[src/rtl/counter_mod_if.sv]
// Control/data bundle for counter_mod: load/count controls in, count and
// boundary flags out. The master drives controls, the counter is the slave.
interface counter_mod_if #(
  parameter int unsigned WORD_WIDTH = 8
);
  logic                  load_i;
  logic                  count_i;
  logic                  dir_i;
  logic                  sat_i;
  logic [WORD_WIDTH-1:0] step_i;
  logic [WORD_WIDTH-1:0] data_i;
  logic [WORD_WIDTH-1:0] data_o;
  logic                  will_overflow_o;
  logic                  overflow_o;
  logic                  at_max_o;
  logic                  at_zero_o;

  // No valid/ready pair: every control is sampled at each rising clk edge,
  // priority reset > load > count > hold; outputs are valid every cycle.
  modport master (
    output load_i, count_i, dir_i, sat_i, step_i, data_i,
    input  data_o, will_overflow_o, overflow_o, at_max_o, at_zero_o
  );

  modport slave (
    input  load_i, count_i, dir_i, sat_i, step_i, data_i,
    output data_o, will_overflow_o, overflow_o, at_max_o, at_zero_o
  );
endinterface

[src/rtl/counter_mod.sv]
// Modulo up/down counter with variable step, wrap or saturate at the ends,
// a combinational look-ahead crossing flag and a registered crossing pulse.
module counter_mod #(
  parameter int unsigned     WORD_WIDTH  = 8,
  parameter longint unsigned MODULUS     = 0,
  parameter longint unsigned RESET_VALUE = 0
) (
  input  logic          clk_i,
  input  logic          rst_i,
  counter_mod_if.slave  bus
);

  localparam longint unsigned MAX_L =
    (MODULUS == 0) ? ((64'd1 << WORD_WIDTH) - 64'd1) : (MODULUS - 64'd1);

  localparam logic [WORD_WIDTH:0]   MAX_EXT   = (WORD_WIDTH+1)'(MAX_L);
  localparam logic [WORD_WIDTH:0]   RANGE_EXT = MAX_EXT + 1'b1;
  localparam logic [WORD_WIDTH-1:0] MAX_W     = WORD_WIDTH'(MAX_L);
  localparam logic [WORD_WIDTH-1:0] RESET_W   = WORD_WIDTH'(RESET_VALUE);

  if (WORD_WIDTH < 2) begin : g_bad_width
    $error("counter_mod: WORD_WIDTH must be at least 2");
  end
  if (MODULUS != 0 && (MODULUS < 2 || MODULUS > (64'd1 << WORD_WIDTH))) begin : g_bad_modulus
    $error("counter_mod: MODULUS must be 0 or within 2..2**WORD_WIDTH");
  end
  if (RESET_VALUE > MAX_L) begin : g_bad_reset
    $error("counter_mod: RESET_VALUE exceeds the counter maximum");
  end

  logic [WORD_WIDTH-1:0] data_q, data_d;
  logic                  overflow_q;

  logic [WORD_WIDTH:0]   data_ext;
  logic [WORD_WIDTH:0]   step_ext;
  logic [WORD_WIDTH:0]   step_eff;
  logic [WORD_WIDTH:0]   load_ext;
  logic [WORD_WIDTH:0]   sum_up;
  logic                  up_cross;
  logic                  down_cross;
  logic                  crossing;
  logic [WORD_WIDTH-1:0] up_next;
  logic [WORD_WIDTH-1:0] down_next;
  logic [WORD_WIDTH-1:0] load_val;
  logic                  will_overflow;

  // One extra bit of headroom keeps data + step and data + range exact.
  always_comb begin
    data_ext   = {1'b0, data_q};
    step_ext   = {1'b0, bus.step_i};
    load_ext   = {1'b0, bus.data_i};
    step_eff   = (step_ext > MAX_EXT) ? MAX_EXT : step_ext;
    sum_up     = data_ext + step_eff;
    up_cross   = (sum_up > MAX_EXT);
    down_cross = (data_ext < step_eff);
    crossing   = (step_eff != '0) && (bus.dir_i ? down_cross : up_cross);
    load_val   = (load_ext > MAX_EXT) ? MAX_W : bus.data_i;
  end

  always_comb begin
    up_next = sum_up[WORD_WIDTH-1:0];
    if (up_cross) begin
      up_next = bus.sat_i ? MAX_W : WORD_WIDTH'(sum_up - RANGE_EXT);
    end
  end

  always_comb begin
    down_next = WORD_WIDTH'(data_ext - step_eff);
    if (down_cross) begin
      down_next = bus.sat_i ? '0 : WORD_WIDTH'(data_ext + RANGE_EXT - step_eff);
    end
  end

  always_comb begin
    data_d = data_q;
    if (bus.load_i) begin
      data_d = load_val;
    end else if (bus.count_i) begin
      data_d = bus.dir_i ? down_next : up_next;
    end
  end

  assign will_overflow = !rst_i && !bus.load_i && bus.count_i && crossing;

  always_ff @(posedge clk_i) begin
    if (rst_i) begin
      data_q     <= RESET_W;
      overflow_q <= 1'b0;
    end else begin
      data_q     <= data_d;
      overflow_q <= will_overflow;
    end
  end

  assign bus.data_o          = data_q;
  assign bus.will_overflow_o = will_overflow;
  assign bus.overflow_o      = overflow_q;
  assign bus.at_max_o        = (data_q == MAX_W);
  assign bus.at_zero_o       = (data_q == '0);

endmodule

[src/flat_wrapper.sv]
// flat-port wrapper written by rule: the top's interface ports become plain ports
module counter_mod_flat 
#(
  parameter int unsigned     WORD_WIDTH  = 8,
  parameter longint unsigned MODULUS     = 0,
  parameter longint unsigned RESET_VALUE = 0
)
  (clk_i, rst_i, bus_load_i, bus_count_i, bus_dir_i, bus_sat_i, bus_step_i, bus_data_i, bus_data_o, bus_will_overflow_o, bus_overflow_o, bus_at_max_o, bus_at_zero_o);
  counter_mod_if #(.WORD_WIDTH(WORD_WIDTH)) bus_i ();
  input  logic clk_i;
  input  logic rst_i;
  input wire logic [$bits(bus_i.load_i)-1:0] bus_load_i;
  input wire logic [$bits(bus_i.count_i)-1:0] bus_count_i;
  input wire logic [$bits(bus_i.dir_i)-1:0] bus_dir_i;
  input wire logic [$bits(bus_i.sat_i)-1:0] bus_sat_i;
  input wire logic [$bits(bus_i.step_i)-1:0] bus_step_i;
  input wire logic [$bits(bus_i.data_i)-1:0] bus_data_i;
  output wire logic [$bits(bus_i.data_o)-1:0] bus_data_o;
  output wire logic [$bits(bus_i.will_overflow_o)-1:0] bus_will_overflow_o;
  output wire logic [$bits(bus_i.overflow_o)-1:0] bus_overflow_o;
  output wire logic [$bits(bus_i.at_max_o)-1:0] bus_at_max_o;
  output wire logic [$bits(bus_i.at_zero_o)-1:0] bus_at_zero_o;
  assign bus_i.load_i = bus_load_i;
  assign bus_i.count_i = bus_count_i;
  assign bus_i.dir_i = bus_dir_i;
  assign bus_i.sat_i = bus_sat_i;
  assign bus_i.step_i = bus_step_i;
  assign bus_i.data_i = bus_data_i;
  assign bus_data_o = bus_i.data_o;
  assign bus_will_overflow_o = bus_i.will_overflow_o;
  assign bus_overflow_o = bus_i.overflow_o;
  assign bus_at_max_o = bus_i.at_max_o;
  assign bus_at_zero_o = bus_i.at_zero_o;
  counter_mod #(.WORD_WIDTH(WORD_WIDTH), .MODULUS(MODULUS), .RESET_VALUE(RESET_VALUE)) u_core (.clk_i(clk_i), .rst_i(rst_i), .bus(bus_i));
endmodule
[config.mk]
export PLATFORM = asap7
export DESIGN_NAME = counter_mod_flat
export DESIGN_NICKNAME = d
export VERILOG_FILES = /design/src/rtl/counter_mod_if.sv /design/src/rtl/counter_mod.sv /design/src/flat_wrapper.sv
export SDC_FILE = /design/constraint.sdc
export NUM_CORES = 1
export LEC_CHECK = 0
export BUFFER_PORTS_ARGS = -buffer_cell BUFx3_ASAP7_75t_R
export CAP_MARGIN = 15
export CORE_MARGIN = 1.2
export CORE_UTILIZATION = 51
export CORNER = TC
export CTS_BUF_LIST = BUFx4_ASAP7_75t_R BUFx8_ASAP7_75t_R
export CTS_CLUSTER_SIZE = 10
export DETAILED_ROUTE_END_ITERATION = 7
export HOLD_SLACK_MARGIN = 6.0
export PLACE_DENSITY = 0.9
export RECOVER_POWER = 25
export SLEW_MARGIN = 40
export SYNTH_ARGS = -nofsm -noshare
export SYNTH_HDL_FRONTEND = slang
export SYNTH_SLANG_ARGS = --single-unit
[constraint.sdc]
# times in ps, capacitances in fF
create_clock -name clk_i -period 330 [get_ports clk_i]
set_clock_uncertainty 10 [all_clocks]
set_input_delay 33 -clock clk_i [delete_from_list [all_inputs] [get_ports clk_i]]
set_output_delay 33 -clock clk_i [all_outputs]
set_load 10 [all_outputs]
== Word level (Yosys, flattened, before mapping) ==
Index checks and enable logic that the tools add are counted.
Storage, ports and cells
  bits in read-only memories: 0
  memory bits (writable): 0
  latch bits: 0
  memories: 0
  word-level logic and storage cells: 27
  flip-flop bits (word level): 9
Cells by class
  div/mod/pow operators: 0
  eq/ne operators: 1
  order comparisons: 2
  bitwise operators: 0
  reductions and logical operators: 9
  muxes and demuxes: 8
  add/subtract/negate cells: 5
  multiply operators: 0
  shift-type cells: 0
Operator list (count)
  $mux W8: 7
  $sub A8 B8 Y8: 2
  $add A8 B8 Y9: 1
  $gt A9 B8 Y1 const B: 1
  $add A8 B1 Y8 const B: 1
  $eq A8 B8 Y1 const B: 1
  $logic_not A8 Y1: 1
  $lt A8 B8 Y1: 1
  $reduce_bool A8 Y1: 1
  $sub A8 B1 Y8 const B: 1
  $logic_and A1 B1 Y1: 4
  $logic_not A1 Y1: 2
  $reduce_bool A2 Y1: 1
  $mux W1: 1

== Depth between registers and ports, before layout ==
Gate-level depths: netlist (run 1).
  depth in word-level cells: 7
  depth in mapped cells: 11
  mapped depth without buffers: 11

== Worst setup path after synthesis (run 1) ==
OpenSTA, ideal clock, no wires.
  kind: register to register
  from: reg u_core.data_q[0] (netlist: u_core.bus.data_o[0])
  to: reg u_core.data_q[7] (netlist: u_core.bus.data_o[7])
  buffers on the path: 0
  data arrival time: 395.6 ps
  stages on the path, launching flop included: 12
  library setup time: 6.4 ps
  path slack: -82.0 ps
  path through: DFFHQNx1 INVx1 NAND2x1 FAx1 INVx1 FAx1 AO21x1 AO221x1 NAND2x1 XNOR2x2 OA211x2 AO221x1
On the way
  longest elaborated chain between the ends: 7
Ends and longest elaborated chain
  from (decl): line counter_mod.sv:31  | logic [WORD_WIDTH-1:0] data_q, data_d;
  from (signal assigned): line counter_mod.sv:90  | data_q <= data_d;
  $add A8 B8 Y9 / $add A8 B1 Y8 (equally long branches): line counter_mod.sv:53, counter_mod.sv:70
  $sub A8 B1 Y8 / $sub A8 B8 Y8 (equally long branches): line counter_mod.sv:63, counter_mod.sv:70
  $mux W8, on equally long branches: line counter_mod.sv:63, counter_mod.sv:70
  $mux W8, on equally long branches: line counter_mod.sv:62, counter_mod.sv:69
  $mux W8 (*): line counter_mod.sv:79  | data_d = bus.dir_i ? down_next : up_next;
  $mux W8 (*): line counter_mod.sv:78  | end else if (bus.count_i) begin
  $mux W8 (*): line counter_mod.sv:76  | if (bus.load_i) begin
Every way passes the cells marked *; elsewhere a longest branch is shown, timed or not. The select of a mux whose other input is x is not followed.
A chain may end at the register's enable or synchronous reset.

== Final worst setup path (run 1) ==
  from: reg u_core.data_q[0] (netlist: u_core.bus.data_o[0])
  to: out bus_will_overflow_o
On the way
  longest elaborated chain between the ends: 5
Ends and longest elaborated chain
  $add A8 B8 Y9: line counter_mod.sv:53  | sum_up = data_ext + step_eff;
  $gt A9 B8 Y1: line counter_mod.sv:54  | up_cross = (sum_up > MAX_EXT);
  $mux W1 (*): line counter_mod.sv:56  | crossing = (step_eff != '0) && (bus.dir_i ? down_cross : up_cross);
  $logic_and A1 B1 Y1 (*): line counter_mod.sv:56
  $logic_and A1 B1 Y1 (*): line counter_mod.sv:83  | assign will_overflow = !rst_i && !bus.load_i && bus.count_i && crossing;
  to (decl): line flat_wrapper.sv:19  | output wire logic [$bits(bus_i.will_overflow_o)-1:0] bus_will_overflow_o;
Every way passes the cells marked *; elsewhere a longest branch is shown, timed or not.

==> results of run 1 <==
## kinds of logic (layout without fill, tap and decap cells)
family / after synthesis / after routing / synth area share
buffers and inverters: 30 / 83 / 0.1192
flip-flops: 9 / 9 / 0.1341
AO/OA/AOI/OAI: 50 / 50 / 0.3055
AND/OR/NAND/NOR: 45 / 45 / 0.2072
XOR/XNOR: 18 / 18 / 0.1475
adder cells (fa/ha/maj): 11 / 11 / 0.08644
## synthesized netlist by cell type
cell      count
AND2x2        8
AND3x1        9
AND4x1        2
AND5x1        1
AO21x1       13
AO221x1       3
AO222x2       1
AO22x1        8
AO31x2        1
AO32x1        1
AOI22x1       3
BUFx12f       1
BUFx2         2
BUFx3         2
BUFx6f        3
BUFx8         1
DFFHQNx1      9
FAx1          3
INVx1        16
INVx2         1
INVx3         2
INVx4         1
INVx8         1
MAJx2         6
MAJx3         2
NAND2x1       5
NOR2x1        5
OA211x2       5
OA21x2       12
OA22x2        1
OA31x2        2
OR2x2         6
OR3x1         7
OR4x1         1
OR5x2         1
XNOR2x2      12
XOR2x2        6
## flip-flops by register name, indices dropped and copies added (netlist names)
register / flops
u_core.bus.overflow_o: 1
u_core.bus.data_o: 8
## cell type report
type                    count  area [sq um]
clock buffers               4        0.4082
fillers                   181         10.69
inverters                  21         1.210
multi-input cells         124         14.76
flip-flops and latches      9         2.639
well taps                  44         1.283
repair buffers             58         5.263
## power groups by stage
stage	sequential (mW)	clock, mW	combinational, mW
floorplan	0.0401	0	0.0915
global placement	0.0410	0	0.112
detailed placement	0.0411	0	0.113
CTS	0.0400	0.0332	0.118
global route	0.0402	0.0351	0.124
finish	0.0400	0.0336	0.120
## critical path: cells and delay by family, from the launching register on
kind,cells,cell delay (ps)
and+or+nand+nor,5,103
AOI/OAI and AO/OA,2,49
buffers and inverters,3,56
DFF,1,68
adders and majority gates,1,25
## stage by stage
stage                     instances  hold slack [ps]  setup TNS (ps)    util
final                           260            12.64          -307.3  0.7051
after global routing            260            11.93          -407.6  0.7051
after CTS                       257            6.206          -268.1  0.6991
after detailed placement        246            58.07          -227.6  0.6633
after global placement          246            57.59          -186.0  0.6633
after floorplan                 163            42.14          -186.6       -
## how the worst max path moves through the flow
stage	startpoint	endpoint	slack, ps	cells past startpoint
6_report	u_core.bus.data_o[0]$_SDFFE_PP0P_	bus_will_overflow_o	-64	11
5_1_grt	u_core.bus.data_o[0]$_SDFFE_PP0P_	bus_will_overflow_o	-76	11
4_1_cts	u_core.bus.data_o[0]$_SDFFE_PP0P_	bus_will_overflow_o	-60	11
3_5_place_dp	u_core.bus.data_o[0]$_SDFFE_PP0P_	bus_will_overflow_o	-31	9
3_3_place_gp	u_core.bus.data_o[0]$_SDFFE_PP0P_	bus_will_overflow_o	-27	9
2_1_floorplan	u_core.bus.data_o[0]$_SDFFE_PP0P_	u_core.bus.data_o[7]$_SDFFE_PP0P_	-32	11
## repair_timing
| item | CTS | global route |
|---|---|---|
| setup buffers | 7 | 3 |
| gates cloned | 0 | 0 |
| hold buffers | 0 | 1 |
| resized for setup | 9 | 0 |
| pin swaps | 20 | 9 |
| setup endpoints to repair | 10 | 10 |
| endpoints found under the hold margin | 0 | 1 |
## per-layer routing
metal,up-vias,track usage,routed length (um)
M7,-,0,0
M1,675,-,-
M4,19,0.02342,42
M3,119,0.1730,245
M5,0,0.02439,17
M2,953,0.1536,153
M6,0,0,0
==> results.tsv, run 1 <==
stage	metric	value	unit
timing	maxSlewViolCount	0	
setup_path	worstPathMaxFanout	3	
floorplan	dieArea	73.84	sq um
hold_path	whs_path_depth	3	
cts	cts-buffers-inserted	3	
place	gp_congestion	0.4830	
route	wl	459	um
synth	avgSynthCellArea	0.1200	sq um
place	dp_hpwl	356.4	um
pwr	p_sw	0.07118	mW
timing	hold_violations	0	
synth	seq_area_frac_synth	0.1341	
cells_and_area	fin_area	25.56	sq um
timing	worst_slack	-64.15	ps
cts	htreeDepth	1	
timing	setup_viol	9	
place	io_buffers	33	
timing	rsz0062_at_grt	yes	
pwr	vdd_drop_max	0.002647	V
synth	synth-seq-cells	9	
hold_path	min_to	u_core.bus.data_o[4]$_SDFFE_PP0P_	
cells_and_area	final_common_cell	BUFx3	
synth	yosys.area.top_type_share	0.1341	
setup_path	cp_cell_sequence	BUFx6f -> INVx4 -> NAND2x2 -> FAx1 -> AO21x1 -> AO21x1 -> AND2x2 -> AND3x1 -> OR3x1 -> AND3x2 -> BUFx6f	
global_route	grt_max_degree	14	
cts	clockRootBuffer	BUFx4	
synth	syn_area	19.57	sq um
synth	netlist_instances	163	
pwr	swShare	0.3679	
synth	syn-num-nets	188	
timing	layout_min_cycle_time	394.1	ps
floorplan	die_h	8.593	um
setup_path	crit_path_start_kind	flop	
pwr	power_density	7569	nW/um^2
setup_path	crit_type	flop to primary output	
place	dp_worst_setup_slack	-31.36	ps
setup_path	crit_path_end_kind	primary output	
synth	synth_top_cell_by_area	DFFHQNx1	
cells_and_area	drive_gt1_frac	0.6343	
setup_path	rrSetupSlack	-43	ps
route	final_antenna_net_count	0	
floorplan	rows	22	
cts	clk_latency	47	ps
timing	tightest_slew	73.55	ps
pwr	sequentialPowerShare	0.207	
outcome	violations	negative setup slack	
pwr	pwr-share-comb	0.619	
synth	synthTopCellsByArea	DFFHQNx1 (13%), XNOR2x2 (9.8%), OA21x2 (6.3%)	
cts	clk_pin_slew	15	ps
pwr	p_clk_frac	0.174	
cells_and_area	antenna_cells	0	
cells_and_area	final_cell_mix	BUFx3 (51), INVx1 (13), AO21x1 (13)	
cts	clock_path_buffers	2	
timing	maxSlewHeadroom	0.7702	
route	firstDrtPassIters	3	
global_route	track_usage	0.07817	
timing	max_freq	2.537	GHz
setup_path	worstPathRequired	287	ps
setup_path	r2r-end	u_core.bus.data_o[7]$_SDFFE_PP0P_	
cells_and_area	syn_to_final_growth	30.63	%
setup_path	slowest_stage	DFFHQNx2	
setup_path	worstPathArrival	351	ps
route	initialDrtViolationCount	41	
cts	clkSinkCount	9	
floorplan	start_util	0.5398	
route	avgRoutedWirePerCell	1.765	um
cts	cts_tree	built	
synth	yosys_warnings	1	
pwr	p_leak	22.92	nW
hold_path	worstHoldStart	bus_data_i[4]	
outcome	outcome	finished with violations	
pwr	power	0.1935	mW
hold_path	hold_class	input pin to flop	
global_route	grt_pass1_wl	758	um
global_route	overflow	0	
run	cap_violations	0	
floorplan	fp.coreArea	36.25	sq um
cells_and_area	nNetsFinal	242	
timing	timing.final.crit_share	1.194	
global_route	grt_pass1_vias	1683	
floorplan	ios	34	
route	drc	0	
setup_path	r2r_start	u_core.bus.data_o[0]$_SDFFE_PP0P_	
synth	synth_cell_types	37	
setup_path	cpPeakStageDelay	68	ps
route	num_vias	1766	
place	place_area	24.04	sq um
setup_path	reg2regPathDepth	13	
route	routed_via_density	6.792	
floorplan	die_x	8.593	um
pwr	p_int	0.1222	mW
No activity file was read; power rests on OpenSTA's default activity.
==> inputs of run 2 (changes only) <==
--- a/config.mk
+++ b/config.mk
@@ -7,6 +7,7 @@
 export LEC_CHECK = 0
 export BUFFER_PORTS_ARGS = -buffer_cell BUFx3_ASAP7_75t_R
 export CAP_MARGIN = 15
+export CORE_ASPECT_RATIO = 0.75
 export CORE_MARGIN = 1.2
 export CORE_UTILIZATION = 51
 export CORNER = TC
==> constraint.sdc (replaced) <==
# times in ps, capacitances in fF
create_clock -name clk_i -period 360 [get_ports clk_i]
set_clock_uncertainty 10 [all_clocks]
set_input_delay 36 -clock clk_i [delete_from_list [all_inputs] [get_ports clk_i]]
set_output_delay 36 -clock clk_i [all_outputs]
set_load 10 [all_outputs]
==> results.tsv, run 2 (same netlist as run 1, synthesis figures left out) <==
stage	metric	value	unit	change
cells_and_area	nFillCells	208		+15%
cts	clk_latency	47	ps	about the same
route	dr_wl_m4	57	um	+36%
floorplan	dieArea	74.16	sq um	+0.44%
setup_path	crit_path_start_kind	flop		
floorplan	ios	34		unchanged
global_route	grt_pass1_vias	1607		-4.5%
cts	cts-buffers-inserted	3		unchanged
timing	maxSlewHeadroom	0.7080		-0.06216
timing	timing.final.crit_share	1.094		
cells_and_area	multi_input_area	14.76	sq um	unchanged
floorplan	start_util	0.5392		-0.0006545
pwr	p_leak	21.59	nW	-5.8%
cells_and_area	fin_cells	245		-5.8%
setup_path	worstPathMaxFanout	2		-1
cts	clk_pin_slew	15	ps	about the same
setup_path	crit_type	flop to primary output		
route	initialDrtViolationCount	62		+51%
cts	clockRootBuffer	BUFx4		
outcome	violations	negative setup slack		
route	final_antenna_net_count	0		unchanged
route	wl	432	um	-5.9%
floorplan	die_h	7.764	um	-9.6%
cells_and_area	seq_area	2.639	sq um	unchanged
cts	clkSinkCount	9		unchanged
pwr	swShare	0.3676		about the same
outcome	outcome	finished with violations		
timing	tightest_slew	93.44	ps	+19.89 ps
place	gp_congestion	0.5511		+14%
route	routed_via_density	6.963		+2.5%
route	drt-m2-wl	156	um	+2.0%
cells_and_area	largest_reg_flops	8		unchanged
floorplan	die_x	9.552	um	+11%
timing	setup_viol	2		-7
cts	htreeDepth	1		unchanged
place	place_inst	233		-5.3%
pwr	power_density	7035	nW/um^2	-7.1%
cells_and_area	final_cell_mix	BUFx3 (45), INVx1 (14), AO21x1 (13)		
cells_and_area	nNetsFinal	233		-3.7%
route	drc	0		unchanged
pwr	sequentialPowerShare	0.219		+0.012
setup_path	worstPathRequired	314	ps	+27 ps
pwr	p_sw	0.06341	mW	-11%
route	avgRoutedWirePerCell	1.763	um	-0.12%
route	dr_wl_m3	205	um	-16%
pwr	vdd_drop_max	0.002473	V	-6.6%
timing	layout_min_cycle_time	393.7	ps	
floorplan	fp.coreArea	36.29	sq um	+0.12%
cells_and_area	final_core_util	0.6758		-0.02938
cells_and_area	final_common_cell	BUFx3		
timing	hold_violations	0		unchanged
place	io_buffers	33		unchanged
route	firstDrtPassIters	4		+1
cells_and_area	antenna_cells	0		unchanged
global_route	track_usage	0.07290		-0.005269
hold_path	hold_class	input pin to flop		
cts	clock_path_buffers	2		unchanged
place	dp_worst_setup_slack	-4.849	ps	+26.51 ps
place	dp_hpwl	343.1	um	-3.7%
timing	max_freq	2.540	GHz	
route	num_vias	1706		-3.4%
cts	cts_tree	built		
global_route	overflow	0		unchanged
timing	rsz0062_at_grt	yes		
setup_path	crit_path_end_kind	primary output		
floorplan	rows	19		-14%
global_route	grt_max_degree	14		unchanged
pwr	p_clk_frac	0.177		+0.003
pwr	pwr-share-comb	0.604		-0.015
cells_and_area	syn_to_final_growth	25.34	%	
setup_path	worstPathArrival	348	ps	-3 ps
run	cap_violations	0		unchanged
cells_and_area	drive_gt1_frac	0.6135		-0.02073
timing	maxSlewViolCount	0		unchanged
pwr	p_int	0.1091	mW	-11%
global_route	grt_pass1_wl	693	um	-8.6%
timing	worst_slack	-33.69	ps	+30.45 ps
[run 2: per-stage QoR]
step	instance area (sq um)	hold WS, ps	setup TNS, ps	power (mW)
after floorplan	19.64	45.14	-5.989	0.1206
after CTS	24.30	9.030	-61.16	0.1710
after global placement	23.14	60.25	-1.696	0.1365
final	24.52	8.900	-42.64	0.1725
after global routing	24.52	8.478	-80.77	0.1777
after detailed placement	23.14	60.31	-4.849	0.1372
[run 2: power by group through the flow]
| stage | clock (mW) | combinational, mW | sequential, mW |
|---|---|---|---|
| after CTS | 0.0305 | 0.103 | 0.0377 |
| after floorplan | 0 | 0.0838 | 0.0368 |
| after detailed placement | 0 | 0.0984 | 0.0388 |
| after global routing | 0.0313 | 0.108 | 0.0380 |
| final | 0.0305 | 0.104 | 0.0377 |
| after global placement | 0 | 0.0978 | 0.0387 |
[run 2: per-layer routing]
metal / GRT usage / share of wire
M7: 0 / 0
M6: 0 / 0
M5: 0.01599 / 0.028
M4: 0.02624 / 0.13
M3: 0.1477 / 0.47
M2: 0.1630 / 0.36
[run 2: area by class of cell]
cell class / instances / share of cell area
clock buffers: 4 / 0.01665
inverters: 21 / 0.04875
multi-input cells: 124 / 0.6017
flip-flops and latches: 9 / 0.1076
well taps: 38 / 0.04518
repair buffers: 49 / 0.1801
[run 2: critical path, cell delays in order, from the launching register on]
cell and delay (ps):
DFFHQNx2 64, BUFx6f 24, INVx4 8, NAND2x2 8
FAx1 26, AO21x1 28, AO21x1 23, AND2x2 23
AND3x1 24, OR3x1 19, AND3x2 30, BUFx6f 23
[run 2: final timing paths]
path         slack [ps]  cells past startpoint                                end                               from
min                   9                      2  u_core.bus.data_o[3]$_SDFFE_PP0P_                      bus_data_i[3]
min reg2reg         110                      3  u_core.bus.data_o[5]$_SDFFE_PP0P_  u_core.bus.data_o[5]$_SDFFE_PP0P_
max                 -34                     11                bus_will_overflow_o  u_core.bus.data_o[0]$_SDFFE_PP0P_
max reg2reg          -9                     13  u_core.bus.data_o[7]$_SDFFE_PP0P_  u_core.bus.data_o[0]$_SDFFE_PP0P_
[run 2: what timing repair did]
item | CTS | global route
hold buffers | 0 | 0
pin swaps | 9 | 12
hold endpoints to repair | 0 | 0
endpoints found under the setup margin | 1 | 9
resized for setup | 5 | 3
setup buffers | 6 | 3
cloned | 0 | 0
